File: src/rtl/imem_uart_loader.sv
// UART-to-instruction-memory loader: unpacks a length-prefixed byte frame into
// big-endian 32-bit words, writes them at consecutive addresses, holds the CPU in reset meanwhile.
module imem_uart_loader #(
    parameter int          DEPTH          = 256,
    parameter logic [31:0] BASE_ADDR      = 32'h0000_0000,
    parameter int          TIMEOUT_CYCLES = 1000000
) (
    input  logic        clk,
    input  logic        reset,
    input  logic        load_req,
    input  logic [7:0]  rx_data,
    input  logic        rx_valid,
    output logic        imem_we,
    output logic [31:0] imem_addr,
    output logic [31:0] imem_wdata,
    output logic        cpu_hold,
    output logic        load_done,
    output logic        load_error,
    output logic [15:0] words_loaded
);

    typedef enum logic [2:0] {S_IDLE, S_LEN_HI, S_LEN_LO, S_DATA, S_DONE, S_ERR} state_t;

    localparam logic [31:0] TMO_LAST = 32'(TIMEOUT_CYCLES - 1);
    localparam logic [16:0] DEPTH_W  = 17'(DEPTH);

    state_t      state_q, state_d;
    logic [15:0] len_q, len_d;
    logic [15:0] word_idx_q, word_idx_d;
    logic [1:0]  byte_idx_q, byte_idx_d;
    logic [23:0] asm_q, asm_d;
    logic [31:0] tmo_q, tmo_d;
    logic        we_q, we_d;
    logic [31:0] addr_q, addr_d;
    logic [31:0] wdata_q, wdata_d;
    logic        hold_q, hold_d;
    logic        done_q, done_d;
    logic        err_q, err_d;
    logic [15:0] words_q, words_d;

    logic        timed;
    logic        tmo_hit;
    logic [15:0] len_full;

    always_ff @(posedge clk) begin
        if (reset) begin
            state_q    <= S_IDLE;
            len_q      <= '0;
            word_idx_q <= '0;
            byte_idx_q <= '0;
            asm_q      <= '0;
            tmo_q      <= '0;
            we_q       <= 1'b0;
            addr_q     <= '0;
            wdata_q    <= '0;
            hold_q     <= 1'b0;
            done_q     <= 1'b0;
            err_q      <= 1'b0;
            words_q    <= '0;
        end else begin
            state_q    <= state_d;
            len_q      <= len_d;
            word_idx_q <= word_idx_d;
            byte_idx_q <= byte_idx_d;
            asm_q      <= asm_d;
            tmo_q      <= tmo_d;
            we_q       <= we_d;
            addr_q     <= addr_d;
            wdata_q    <= wdata_d;
            hold_q     <= hold_d;
            done_q     <= done_d;
            err_q      <= err_d;
            words_q    <= words_d;
        end
    end

    always_comb begin
        state_d    = state_q;
        len_d      = len_q;
        word_idx_d = word_idx_q;
        byte_idx_d = byte_idx_q;
        asm_d      = asm_q;
        we_d       = 1'b0;
        addr_d     = addr_q;
        wdata_d    = wdata_q;
        hold_d     = hold_q;
        done_d     = 1'b0;
        err_d      = err_q;
        words_d    = words_q;
        len_full   = {len_q[15:8], rx_data};

        timed   = (state_q == S_LEN_HI) || (state_q == S_LEN_LO) || (state_q == S_DATA);
        tmo_d   = timed ? tmo_q + 32'd1 : '0;
        // An arriving byte always beats the terminal count.
        tmo_hit = timed && !rx_valid && (tmo_q == TMO_LAST);

        case (state_q)
            S_IDLE, S_ERR: begin
                if (load_req) begin
                    state_d    = S_LEN_HI;
                    hold_d     = 1'b1;
                    err_d      = 1'b0;
                    words_d    = '0;
                    word_idx_d = '0;
                    byte_idx_d = '0;
                    tmo_d      = '0;
                end
            end
            S_LEN_HI: begin
                if (rx_valid) begin
                    len_d   = {rx_data, len_q[7:0]};
                    tmo_d   = '0;
                    state_d = S_LEN_LO;
                end
            end
            S_LEN_LO: begin
                if (rx_valid) begin
                    len_d      = len_full;
                    tmo_d      = '0;
                    word_idx_d = '0;
                    byte_idx_d = '0;
                    if (len_full == 16'd0) begin
                        state_d = S_DONE;
                    end else if ({1'b0, len_full} > DEPTH_W) begin
                        state_d = S_ERR;
                        err_d   = 1'b1;
                    end else begin
                        state_d = S_DATA;
                    end
                end
            end
            S_DATA: begin
                if (rx_valid) begin
                    asm_d      = {asm_q[15:0], rx_data};
                    byte_idx_d = byte_idx_q + 2'd1;
                    tmo_d      = '0;
                    if (byte_idx_q == 2'd3) begin
                        we_d       = 1'b1;
                        wdata_d    = {asm_q, rx_data};
                        addr_d     = BASE_ADDR + 32'({word_idx_q, 2'b00});
                        words_d    = word_idx_q + 16'd1;
                        word_idx_d = word_idx_q + 16'd1;
                        if (word_idx_q == len_q - 16'd1) begin
                            state_d = S_DONE;
                        end
                    end
                end
            end
            S_DONE: begin
                done_d  = 1'b1;
                hold_d  = 1'b0;
                state_d = S_IDLE;
            end
            default: state_d = S_IDLE;
        endcase

        if (tmo_hit) begin
            state_d = S_ERR;
            err_d   = 1'b1;
            tmo_d   = '0;
        end
    end

    assign imem_we      = we_q;
    assign imem_addr    = addr_q;
    assign imem_wdata   = wdata_q;
    assign cpu_hold     = hold_q;
    assign load_done    = done_q;
    assign load_error   = err_q;
    assign words_loaded = words_q;

endmodule

File: config.mk
export PLATFORM = ihp-sg13g2
export DESIGN_NAME = imem_uart_loader
export DESIGN_NICKNAME = d
export VERILOG_FILES = /design/src/rtl/imem_uart_loader.sv
export SDC_FILE = /design/constraint.sdc
export NUM_CORES = 1
export LEC_CHECK = 0
export BUFFER_PORTS_ARGS = -buffer_cell sg13g2_buf_2
export CORE_UTILIZATION = 45
export CTS_CLUSTER_DIAMETER = 50
export DETAILED_ROUTE_END_ITERATION = 8
export PLACE_DENSITY = 0.76
export SETUP_SLACK_MARGIN = 0.3
export SLEW_MARGIN = 20
export SYNTH_ARGS = -nofsm -noshare
export SYNTH_HDL_FRONTEND = slang
export SYNTH_SLANG_ARGS = --single-unit
export TNS_END_PERCENT = 1
File: constraint.sdc
create_clock -name clk -period 1.7 [get_ports clk]
set_input_delay 0.34 -clock clk [delete_from_list [all_inputs] [get_ports clk]]
set_output_delay 0.34 -clock clk [all_outputs]
set_load 0.01 [all_outputs]
==> metrics.txt, run 1 <==
critical setup path kind=register to register; DPL Wire Length=20660 um; setup ws final=115.9 ps; Port Buf Inserts=79; CTS tree=done; Clock Root Buffer=buf_8; worst slack at placement=approximately 70 ps; Mapped Area=14780 sq um; PwrDens=562.8 nW/um^2; Max FO, Critical Path=4; highest clock rate=0.6313 GHz; critical path's largest stage delay=250 ps; TAP cells=0; 1st-pass router iterations=4; Worst EP required=1950 ps; Total Routed Length=between 20000 and 30000 um; crit share post-route=93.18%; Final Slew Violations=0; CTS Buf Count=about 50; Worst-path clk slew=about 30 ps; Synth Flop Type=dfrbpq_1; top cell type by total area after synthesis=dfrbpq_1; leak pwr=955.3 nW; Synth Instances=~920; largest net degree at the start of global routing=17; CTS Buffer Depth=3; Die Y=216.2 um; Top Ports=96; status=finished, violations left; Final ANT Viol Nets=0; # Max-Cap Violations=0; Synth warnings=1; max-fanout violation count=1; Final Hold Violating Endpoints=0; Least-Margin Pin Slew=about 350 ps; Multi-input gate area=6004 sq um; Starting DRT DRC Count=294; Rows=47; Syn-to-layout area delta=23.31%; Core Area=32150 sq um; GP Congestion=0.4875; H-tree depth=5; critical path, cell by cell=or4_1 > buf_8 > nor3_2 > mux2_1 > mux2_1 > a21o_1 > a21o_1 > a221oi_1 > a21o_1; Crit path max-delay family=compound AO/OA/AOI/OAI gates; Worst-Skew Late Latency=370 ps; Worst path slowest cell=or4_1; post-synthesis sequential area ratio=53.37%; crit path DAT=1830 ps; hold crit path type=input pin to register; vias per inst=5.372; DRC=0; final clock skew=between 10 and 15 ps; Synth area leaders=dfrbpq_1 (53%), nand2_1 (10%), a21oi_1 (7.0%), nor2_1 (3.9%), buf_1 (3.4%); Post-Syn Area per Cell=16.01 sq um; initial antenna violation count=0; Critical Path Most Common Cell=a21o_1; Antenna diodes=0; worst rel slew slack=85.91%; failing checks=fanout limit; Filler Cell Count=1774; via count=roughly 6500; share of cells above drive strength 1=12.47%; FF+latch count, synth=161; starting density of the core=45.97%; WL per Instance=21.98 um; Register Area=between 7000 and 8000 sq um; Yosys top cell area share=53.37%; crit start category=register; hold bufs inserted after CTS=0; Die X=roughly 220 um; fin nets=about 1200; Tot GR Track Use=between 7 and 8%; Max VDD drop=0.02510 V; Die ar.=46760 sq um; Yosys cell types=33; most common cell in the netlist=nand2_1; Pwr Total=between 10 and 15 mW; crit end category=register; first-pass GRT wire length=approximately 43000 um; vias in the first global route=6790; grt total ovfl=0; clock sinks=161; RSZ-0062 raised after global routing=true; # setup viols final=0; setup TNS=0 ps; CP bufs+invs=1; Synth top cells by count=nand2_1 (211), dfrbpq_1 (161), a21oi_1 (114); Tmin final=about 1600 ps
[worst reg2reg max path, stage delays in order (launching register included)]
cell and delay, ps:
dfrbpq_2 190, or4_1 250, buf_8 100, nor3_2 110, mux2_1 190, mux2_1 120, a21o_1 120, a21o_1 150
a221oi_1 140, a21o_1 100
[path summary, 6_finish.rpt]
check	end	start	slack [ps]	depth (start not counted)
worst min-delay path	imem_wdata[0]$_SDFFE_PP0P_	rx_data[0]	180	3
worst min register to register	imem_wdata[20]$_SDFFE_PP0P_	imem_wdata[20]$_SDFFE_PP0P_	290	2
worst max register to register	state_q[0]$_SDFFE_PP0P_	len_q[1]$_SDFFE_PP0P_	120	9
worst max-delay path	state_q[0]$_SDFFE_PP0P_	len_q[1]$_SDFFE_PP0P_	120	9
[layout by cell type (no fill, tap or decap), types with 24 or more instances in the layout]
cell type  netlist  routed
buf_2           22      87
tiehi            1     161
xor2_1          33      33
nor2_1          79      79
nand3_1         24      24
xnor2_1         27      27
dfrbpq_1       161     158
buf_8            1      36
buf_1           70      79
a21oi_1        114     114
nand2_1        211     211
[repair_timing]
item                       4_1_cts  5_1_grt
setup endpoints to repair       88      127
pin swaps                        5        7
setup buffers                    5        1
resized for setup                8        4
[per-stage QoR]
step / hold slack [ps] / utilization (%) / instance area, sq um / instances
final: 181.2 / 56.69 / 18230 / 1219
after global routing: 162.1 / 56.69 / 18230 / 1219
after CTS: 150.7 / 56.58 / 18190 / 1218
after detailed placement: 290.5 / 51.66 / 16610 / 1163
after global placement: 283.0 / 51.66 / 16610 / 1163
after floorplan: 273.3 / - / 16060 / 1098
[report_power, final]
part / internal (mW) / switching [mW]
logic: 0.378 / 0.527
clock network: 2.79 / 1.26
registers: 5.24 / 0.0639
total: 8.41 / 1.85
[sequential cells by signal (all words and copies together) (netlist names)]
signal / flops
words_loaded: 16
state_q: 3
tmo_q: 32
load_error: 1
imem_addr: 16
load_done: 1
word_idx_q: 16
len_q: 16
byte_idx_q: 2
imem_we: 1
asm_q: 24
imem_wdata: 32
cpu_hold: 1
[logic make-up after synthesis]
kind of cell	synth area share, %
other cells	0.09821
buf+inv	6.126
simple gates	23.89
xor+xnor	5.893
compound gates	10.14
mux	0.4911
flops	53.37
[routing by layer]
| layer | track usage, % | wire (um) | vias to the layer above |
|---|---|---|---|
| Metal3 | 11.75 | 11180 | 102 |
| Metal5 | 0 | 2 | - |
| Metal1 | - | - | 3589 |
| Metal2 | 19.94 | 14960 | 2855 |
| Metal4 | 0 | 648 | 2 |
[final cells by class]
| type | instances | share of cell area (%) |
|---|---|---|
| clock buffers | 49 | 8.253 |
| clock inverters | 1 | 0.02987 |
| tie cells | 177 | 7.048 |
| repair buffers | 170 | 7.944 |
| inverters | 16 | 0.4779 |
| flip-flops and latches | 161 | 43.31 |
| multi-input cells | 645 | 32.94 |
Power figures use the tool's default switching activity.
==> run 2, diff against run 1 <==
--- a/config.mk
+++ b/config.mk
@@ -5,11 +5,14 @@
 export SDC_FILE = /design/constraint.sdc
 export NUM_CORES = 1
 export LEC_CHECK = 0
+export ABC_AREA = 1
 export BUFFER_PORTS_ARGS = -buffer_cell sg13g2_buf_2
 export CORE_UTILIZATION = 45
+export CTS_BUF_LIST = sg13g2_buf_4 sg13g2_buf_8 sg13g2_buf_16
 export CTS_CLUSTER_DIAMETER = 50
 export DETAILED_ROUTE_END_ITERATION = 8
-export PLACE_DENSITY = 0.76
+export GPL_ROUTABILITY_DRIVEN = 0
+export PLACE_DENSITY = 0.77
 export SETUP_SLACK_MARGIN = 0.3
 export SLEW_MARGIN = 20
 export SYNTH_ARGS = -nofsm -noshare
==> run 2 against run 1 <==
  * The flow finishes with violations (fanout limit, setup timing)
  * Clock skew is 14 ps higher
  * Synthesized cell count is 3.9% lower
  * Die area is 5.3% lower
  * Power is 12% higher
  * Clock power hardly changed
  * Combinational power is 99% higher
  * Final area is 1.8% higher
  * Worst hold slack worse by 40 ps
  * Largest power group unchanged
==> metrics.txt, run 2 <==
status=finished, violations left; failing checks=fanout limit, setup timing; post-synthesis sequential area ratio=56.97% (+3.6 points); critical path, cell by cell=nand2_2 > nor3_2 > nand4_1 > buf_1 > buf_1 > buf_1 > buf_1 > buf_1 > buf_1 > buf_2 > buf_2 > buf_1 > buf_1 > buf_1 > buf_1 > buf_1 > buf_1 > buf_1 > buf_1 > buf_1 > buf_2 > inv_2 > nor2_1 > nor3_1; Worst-path clk slew=30 ps (about the same); Worst EP required=1930 ps (-20 ps); DRC=0 (unchanged); Port Buf Inserts=79 (unchanged); hold-critical path depth=2 (-1); Final Slew Violations=0 (unchanged); clock sinks=161 (unchanged); Max VDD drop=0.01982 V (-21%); critical setup path kind=register to register; first-pass GRT wire length=43210 um (-0.63%); Tot GR Track Use=8.230% (+0.53 points); # setup viols final=23 (+23); FF-to-FF path depth=24 (+15); Die Y=210.4 um (-2.7%); WL per Instance=21.01 um (-4.4%); Top Ports=96 (unchanged); final clock skew=25.23 ps (+13.60 ps); DPL Wire Length=20130 um (-2.6%); crit end category=register; Mapped Area=13840 sq um (-6.3%); Finished Layout Cells=1300 (+6.6%); share of cells above drive strength 1=18.92% (+6.5 points); PwrDens=618.4 nW/um^2 (+9.9%); max-fanout violation count=1 (unchanged); starting density of the core=45.57% (-0.40 points); Max FO, Critical Path=2 (-2); Total Routed Length=27310 um (+1.9%); initial antenna violation count=0 (unchanged); Clock Root Buffer=buf_8; commonest non-fill, non-tap cells in the layout=tiehi (161), dfrbpq_1 (155), buf_1 (131); fin nets=1313 (+6.6%); most common cell in the netlist=dfrbpq_1; setup ws final=-358.0 ps (-473.9 ps); CP startpoint=tmo_q[1]$_SDFF_PP0_; Multi-input gate area=5180 sq um (-14%); Tmin final=2058 ps (+473.9 ps); largest net degree at the start of global routing=17 (unchanged); Syn-to-layout area delta=34.02%; most common cell after layout, fill and taps aside=tiehi; Critical Path Most Common Cell=buf_1; FF-to-FF Start=tmo_q[1]$_SDFF_PP0_; R2R setup slack=-360 ps (-470 ps); Antenna diodes=0 (unchanged); crit share post-route=121.1% (+28 points); Filler Cell Count=1550 (-13%); Core Area=30380 sq um (-5.5%); Synth Instances=887 (-3.9%); # Max-Cap Violations=0 (unchanged); Synth warnings=1 (unchanged); H-tree depth=5 (unchanged); Synth area leaders=dfrbpq_1 (57%), o21ai_1 (7.1%), a21oi_1 (6.7%), nor2_1 (5.5%), inv_1 (4.6%); vias per inst=5.312 (-1.1%); Final ANT Viol Nets=0 (unchanged); Post-Syn Area per Cell=15.61 sq um (-2.5%); Yosys cell types=27 (-18%); FF+latch count, synth=161 (unchanged); vias in the first global route=6820 (+0.44%); Least-Margin Pin Slew=253.4 ps (-100.0 ps); Cell Area, Placed=16510 sq um (-0.58%); placed cell count=1226 (+5.4%); Hold Startpoint=reset; critical path's largest stage delay=190 ps (-60 ps); Die X=210.4 um (-2.7%); crit path DAT=2280 ps (+450 ps); hold crit path type=input pin to register; CTS Buffer Depth=3 (unchanged); highest clock rate=0.4859 GHz (-23%); top cell type by total area after synthesis=dfrbpq_1; Die ar.=44270 sq um (-5.3%); Rows=46 (-2.1%); Register Area=7898 sq um (about the same); design area=18550 sq um (+1.8%); Synth Flop Type=dfrbpq_1; grt total ovfl=0 (unchanged); Worst-Skew Late Latency=380 ps (about the same); leak pwr=851.4 nW (-11%); crit start category=register; Worst path slowest cell=dfrbpq_2; CTS Buf Count=49 (unchanged); via count=6906 (+5.5%); hold bufs inserted after CTS=0 (unchanged); RSZ-0062 raised after global routing=true; Synth top cells by count=dfrbpq_1 (161), inv_1 (116), o21ai_1 (108); worst rel slew slack=89.89% (+4.0 points); 1st-pass router iterations=4 (unchanged); Final Hold Violating Endpoints=0 (unchanged); CTS tree=done; Yosys top cell area share=56.97% (+3.6 points); TAP cells=0 (unchanged); Starting DRT DRC Count=399 (+36%); Pwr Total=11.47 mW (+12%)
[run 2: changes by cell type in the layout (fill, tap and decap cells not counted), moves of 14 or more]
cell     before  now
buf_1        79  131
nor3_1       19   44
buf_2        87  101
inv_1        17  108
nand2_1     211   64
xor2_1       33    1
nand2_2       0   20
a21oi_1     114   96
and2_1       14    0
o21ai_1      15  108
nor2_2        0   27
[run 2: area by class of cell]
cell class / instances / share of cell area [%]
inverters: 116 / 3.491
repair buffers: 241 / 10.96
tie cells: 177 / 6.924
clock inverters: 1 / 0.02934
flip-flops and latches: 161 / 42.57
multi-input cells: 555 / 27.92
clock buffers: 49 / 8.107
[run 2: cell families after synthesis]
group / count (synthesis) / share of synthesized area, %
AO/OA/AOI/OAI: 212 / 13.92
AND/OR/NAND/NOR: 322 / 19.46
buffers and inverters: 169 / 7.339
other: 2 / 0.1048
XOR/XNOR: 21 / 2.202
flip-flops: 161 / 56.97
[run 2: through the flow]
| step | utilization (%) | worst slack, ps | TNS, ps | hold slack, ps |
|---|---|---|---|---|
| 3_3_place_gp | 54.35 | -179.9 | -2299 | 277.7 |
| 2_1_floorplan | - | -368.5 | -4535 | 257.9 |
| 6_report | 61.07 | -358.0 | -4636 | 141.4 |
| 5_1_grt | 61.07 | -500.2 | -10530 | 96.41 |
| 4_1_cts | 60.30 | -225.4 | -3276 | 134.1 |
| 3_5_place_dp | 54.35 | -242.0 | -3511 | 274.7 |
[run 2: worst paths after layout]
| kind | endpoint |
|---|---|
| setup reg to reg | tmo_q[7]$_SDFF_PP0_ |
| setup / recovery | tmo_q[7]$_SDFF_PP0_ |
| hold reg to reg | imem_wdata[29]$_SDFFE_PP0P_ |
| hold / removal | imem_we$_SDFF_PP0_ |
[run 2: critical path, delay by kind of cell, from the launching register on]
family	cells	cell delay, ps
buffers and inverters	19	1250
DFF	1	190
and+or+nand+nor	5	480
[run 2: layer usage]
layer   share of wire [%]  vias to the layer above  wire [um]  GRT usage [%]
Metal1                  -                     3702          -              -
Metal2                 57                     3022      15500          22.28
Metal3                 39                      180      10690          11.78
Metal4                4.1                        2       1111        0.06004
Metal5              0.059                        -         16              0
[run 2: repair_timing]
action / 4_1_cts / 5_1_grt
gates resized for setup: 44 / 57
setup buffers: 22 / 2
setup endpoints to repair: 81 / 116
pin swaps: 13 / 12
[run 2: report_power, final]
group | internal [mW] | total [mW] | switching (mW)
combinational | 0.721 | 1.80 | 1.08
sequential | 5.53 | 5.64 | 0.107
clock | 2.79 | 4.03 | 1.24
==> run 3, diff against run 2 <==
--- a/config.mk
+++ b/config.mk
@@ -8,12 +8,12 @@
 export ABC_AREA = 1
 export BUFFER_PORTS_ARGS = -buffer_cell sg13g2_buf_2
 export CORE_UTILIZATION = 45
-export CTS_BUF_LIST = sg13g2_buf_4 sg13g2_buf_8 sg13g2_buf_16
 export CTS_CLUSTER_DIAMETER = 50
 export DETAILED_ROUTE_END_ITERATION = 8
 export GPL_ROUTABILITY_DRIVEN = 0
 export PLACE_DENSITY = 0.77
 export SETUP_SLACK_MARGIN = 0.3
+export SKIP_CTS_REPAIR_TIMING = 1
 export SLEW_MARGIN = 20
 export SYNTH_ARGS = -nofsm -noshare
 export SYNTH_HDL_FRONTEND = slang
==> run 3 against run 2 <==
  * The run still ends with fanout limit, setup timing unresolved
  * Clock skew increased by 2.7 ps
  * Final area decreased by 2.0%
  * Power fell by 0.76%
  * Flip-flop and latch count unchanged
  * Worst hold slack better by 2.2 ps
  * Clock power barely moved
  * Combinational power decreased by 4%
  * Non-clock buffer count down 21
  * Routed wire length fell by 3.3%
  * Count of clock-buffer cells in the layout did not move
  * Final cell count decreased by 1.6%
  * Largest cell class unchanged
  * Largest power group unchanged
  * Highest routed layer is now Metal4
==> metrics.txt, run 3 (synthesized netlist as in run 2, its figures left out) <==
Core Area=30380 sq um (unchanged); Final Slew Violations=0 (unchanged); crit path DAT=2210 ps (-70 ps); Die Y=210.4 um (unchanged); hold crit path type=input pin to register; leak pwr=868.2 nW (+2.0%); status=finished, violations left; Max FO, Critical Path=5 (+3); Port Buf Inserts=79 (unchanged); largest net degree at the start of global routing=17 (unchanged); FF-to-FF path depth=13 (-46%); Critical Path End=tmo_q[31]$_SDFF_PP0_; Syn-to-layout area delta=31.36%; failing checks=fanout limit, setup timing; starting density of the core=45.57% (unchanged); setup ws final=-269.1 ps (+88.94 ps); Worst-path clk slew=30 ps (about the same); Filler Cell Count=1575 (+1.6%); PwrDens=626.2 nW/um^2 (+1.3%); via count=6776 (-1.9%); CTS Buf Count=49 (unchanged); RSZ-0062 raised after global routing=true; TAP cells=0 (unchanged); Metal4 routed WL=859 um (-23%); clock sinks=161 (unchanged); worst slack at placement=-242.0 ps (unchanged); WL per Instance=20.65 um (-1.7%); commonest non-fill, non-tap cells in the layout=tiehi (161), dfrbpq_1 (156), buf_1 (129); CTS tree=done; FF-to-FF Start=tmo_q[1]$_SDFF_PP0_; Psw=2.382 mW (-2.1%); Final Hold Violating Endpoints=0 (unchanged); DPL Wire Length=20130 um (unchanged); critical setup path kind=register to register; Clk pwr share=35.4% (+0.2 points); crit share post-route=115.8% (-5.2 points); max-fanout violation count=1 (unchanged); share of cells above drive strength 1=14.93% (-4.0 points); Antenna diodes=0 (unchanged); most common cell after layout, fill and taps aside=tiehi; Least-Margin Pin Slew=317.0 ps (+63.59 ps); Tot GR Track Use=8.009% (-0.22 points); Clock Root Buffer=buf_8; first-pass GRT wire length=42090 um (-2.6%); worst rel slew slack=87.36% (-2.5 points); initial antenna violation count=0 (unchanged); final clock skew=27.92 ps (+2.684 ps); grt total ovfl=0 (unchanged); Final ANT Viol Nets=0 (unchanged); Max VDD drop=0.01936 V (-2.3%); Worst-Skew Late Latency=380 ps (about the same); sw frac=20.92% (-0.29 points); Comb power frac=15.2% (-0.5 points); DRT Metal2 WL=14960 um (-3.5%); Tmin final=1969 ps (-88.94 ps); RR Endpoint=tmo_q[31]$_SDFF_PP0_; worst hold margin=143.6 ps (+2.246 ps); Starting DRT DRC Count=363 (-9.0%); sequential share of power=49.5% (+0.4 points); Die ar.=44270 sq um (unchanged); 1st-pass router iterations=4 (unchanged); # Max-Cap Violations=0 (unchanged); crit start category=register; # setup viols final=21 (-8.7%); CTS Buffer Depth=3 (unchanged); Metal3 WL=10600 um (-0.80%); crit end category=register; DRC=0 (unchanged); Worst EP required=1940 ps (about the same); Total Routed Length=26420 um (-3.3%); total internal power=9.004 mW (-0.39%); R2R setup slack=-270 ps (+90 ps); Top Ports=96 (unchanged); vias in the first global route=6719 (-1.5%); H-tree depth=5 (unchanged); highest clock rate=0.5078 GHz (+4.5%); fin nets=1292 (-1.6%); Die X=210.4 um (unchanged); Rows=46 (unchanged); vias per inst=5.298 (-0.27%); CP startpoint=tmo_q[1]$_SDFF_PP0_
run 3: routing by layer:
metal	track usage, %	up-vias	share of wire [%]
Metal3	11.71	138	40
Metal5	0	-	0
Metal2	21.40	2970	57
Metal1	-	3668	-
Metal4	0.02001	0	3.3
run 3: layout make-up:
cell class,instances,area [sq um],share of cell area (%)
clock inverters,1,5.443,0.02993
inverters,116,638.7,3.512
clock buffers,49,1504,8.271
multi-input cells,555,5046,27.75
flip-flops and latches,161,7896,43.42
repair buffers,220,1811,9.957
tie cells,177,1285,7.064
run 3: stage by stage:
stage | util (%) | area, sq um | setup TNS, ps | instances | power (mW)
floorplan | - | 15110 | -4535 | 1062 | 6.737
global placement | 54.35 | 16510 | -2299 | 1226 | 7.281
detailed placement | 54.35 | 16510 | -3511 | 1226 | 7.330
CTS | 59.32 | 18020 | -4209 | 1276 | 11.38
global route | 59.86 | 18190 | -9554 | 1279 | 11.85
finish | 59.86 | 18190 | -3267 | 1279 | 11.39
run 3: worst max-delay path: stages (launching register included):
cell	delay [ps]
dfrbpq_2	180
nand2_2	60
nor3_2	80
nand4_1	170
nor3_2	120
nand4_1	160
nor3_2	110
nand4_1	150
nor3_2	110
nand4_1	170
nor3_2	220
nand3_1	170
nand2b_2	50
nor2b_2	90
run 3: power by group through the flow:
| stage | Combinational [mW] | Clock (mW) | Sequential (mW) |
|---|---|---|---|
| floorplan | 1.06 | 0 | 5.68 |
| global placement | 1.62 | 0 | 5.66 |
| detailed placement | 1.66 | 0 | 5.67 |
| CTS | 1.68 | 4.08 | 5.63 |
| global route | 1.94 | 4.25 | 5.65 |
| finish | 1.73 | 4.03 | 5.63 |
run 3: worst min-delay path by stage:
| stage | startpoint | to | slack, ps | depth (start not counted) |
|---|---|---|---|---|
| final | reset | imem_we$_SDFF_PP0_ | 140 | 2 |
| after global routing | reset | imem_we$_SDFF_PP0_ | 80 | 2 |
| after CTS | reset | imem_we$_SDFF_PP0_ | 140 | 2 |
| after detailed placement | asm_q[21]$_SDFFE_PP0P_ | imem_wdata[29]$_SDFFE_PP0P_ | 270 | 2 |
| after global placement | load_error$_SDFFE_PP0P_ | load_error$_SDFFE_PP0P_ | 280 | 2 |
| after floorplan | tmo_q[0]$_SDFF_PP0_ | tmo_q[0]$_SDFF_PP0_ | 260 | 1 |
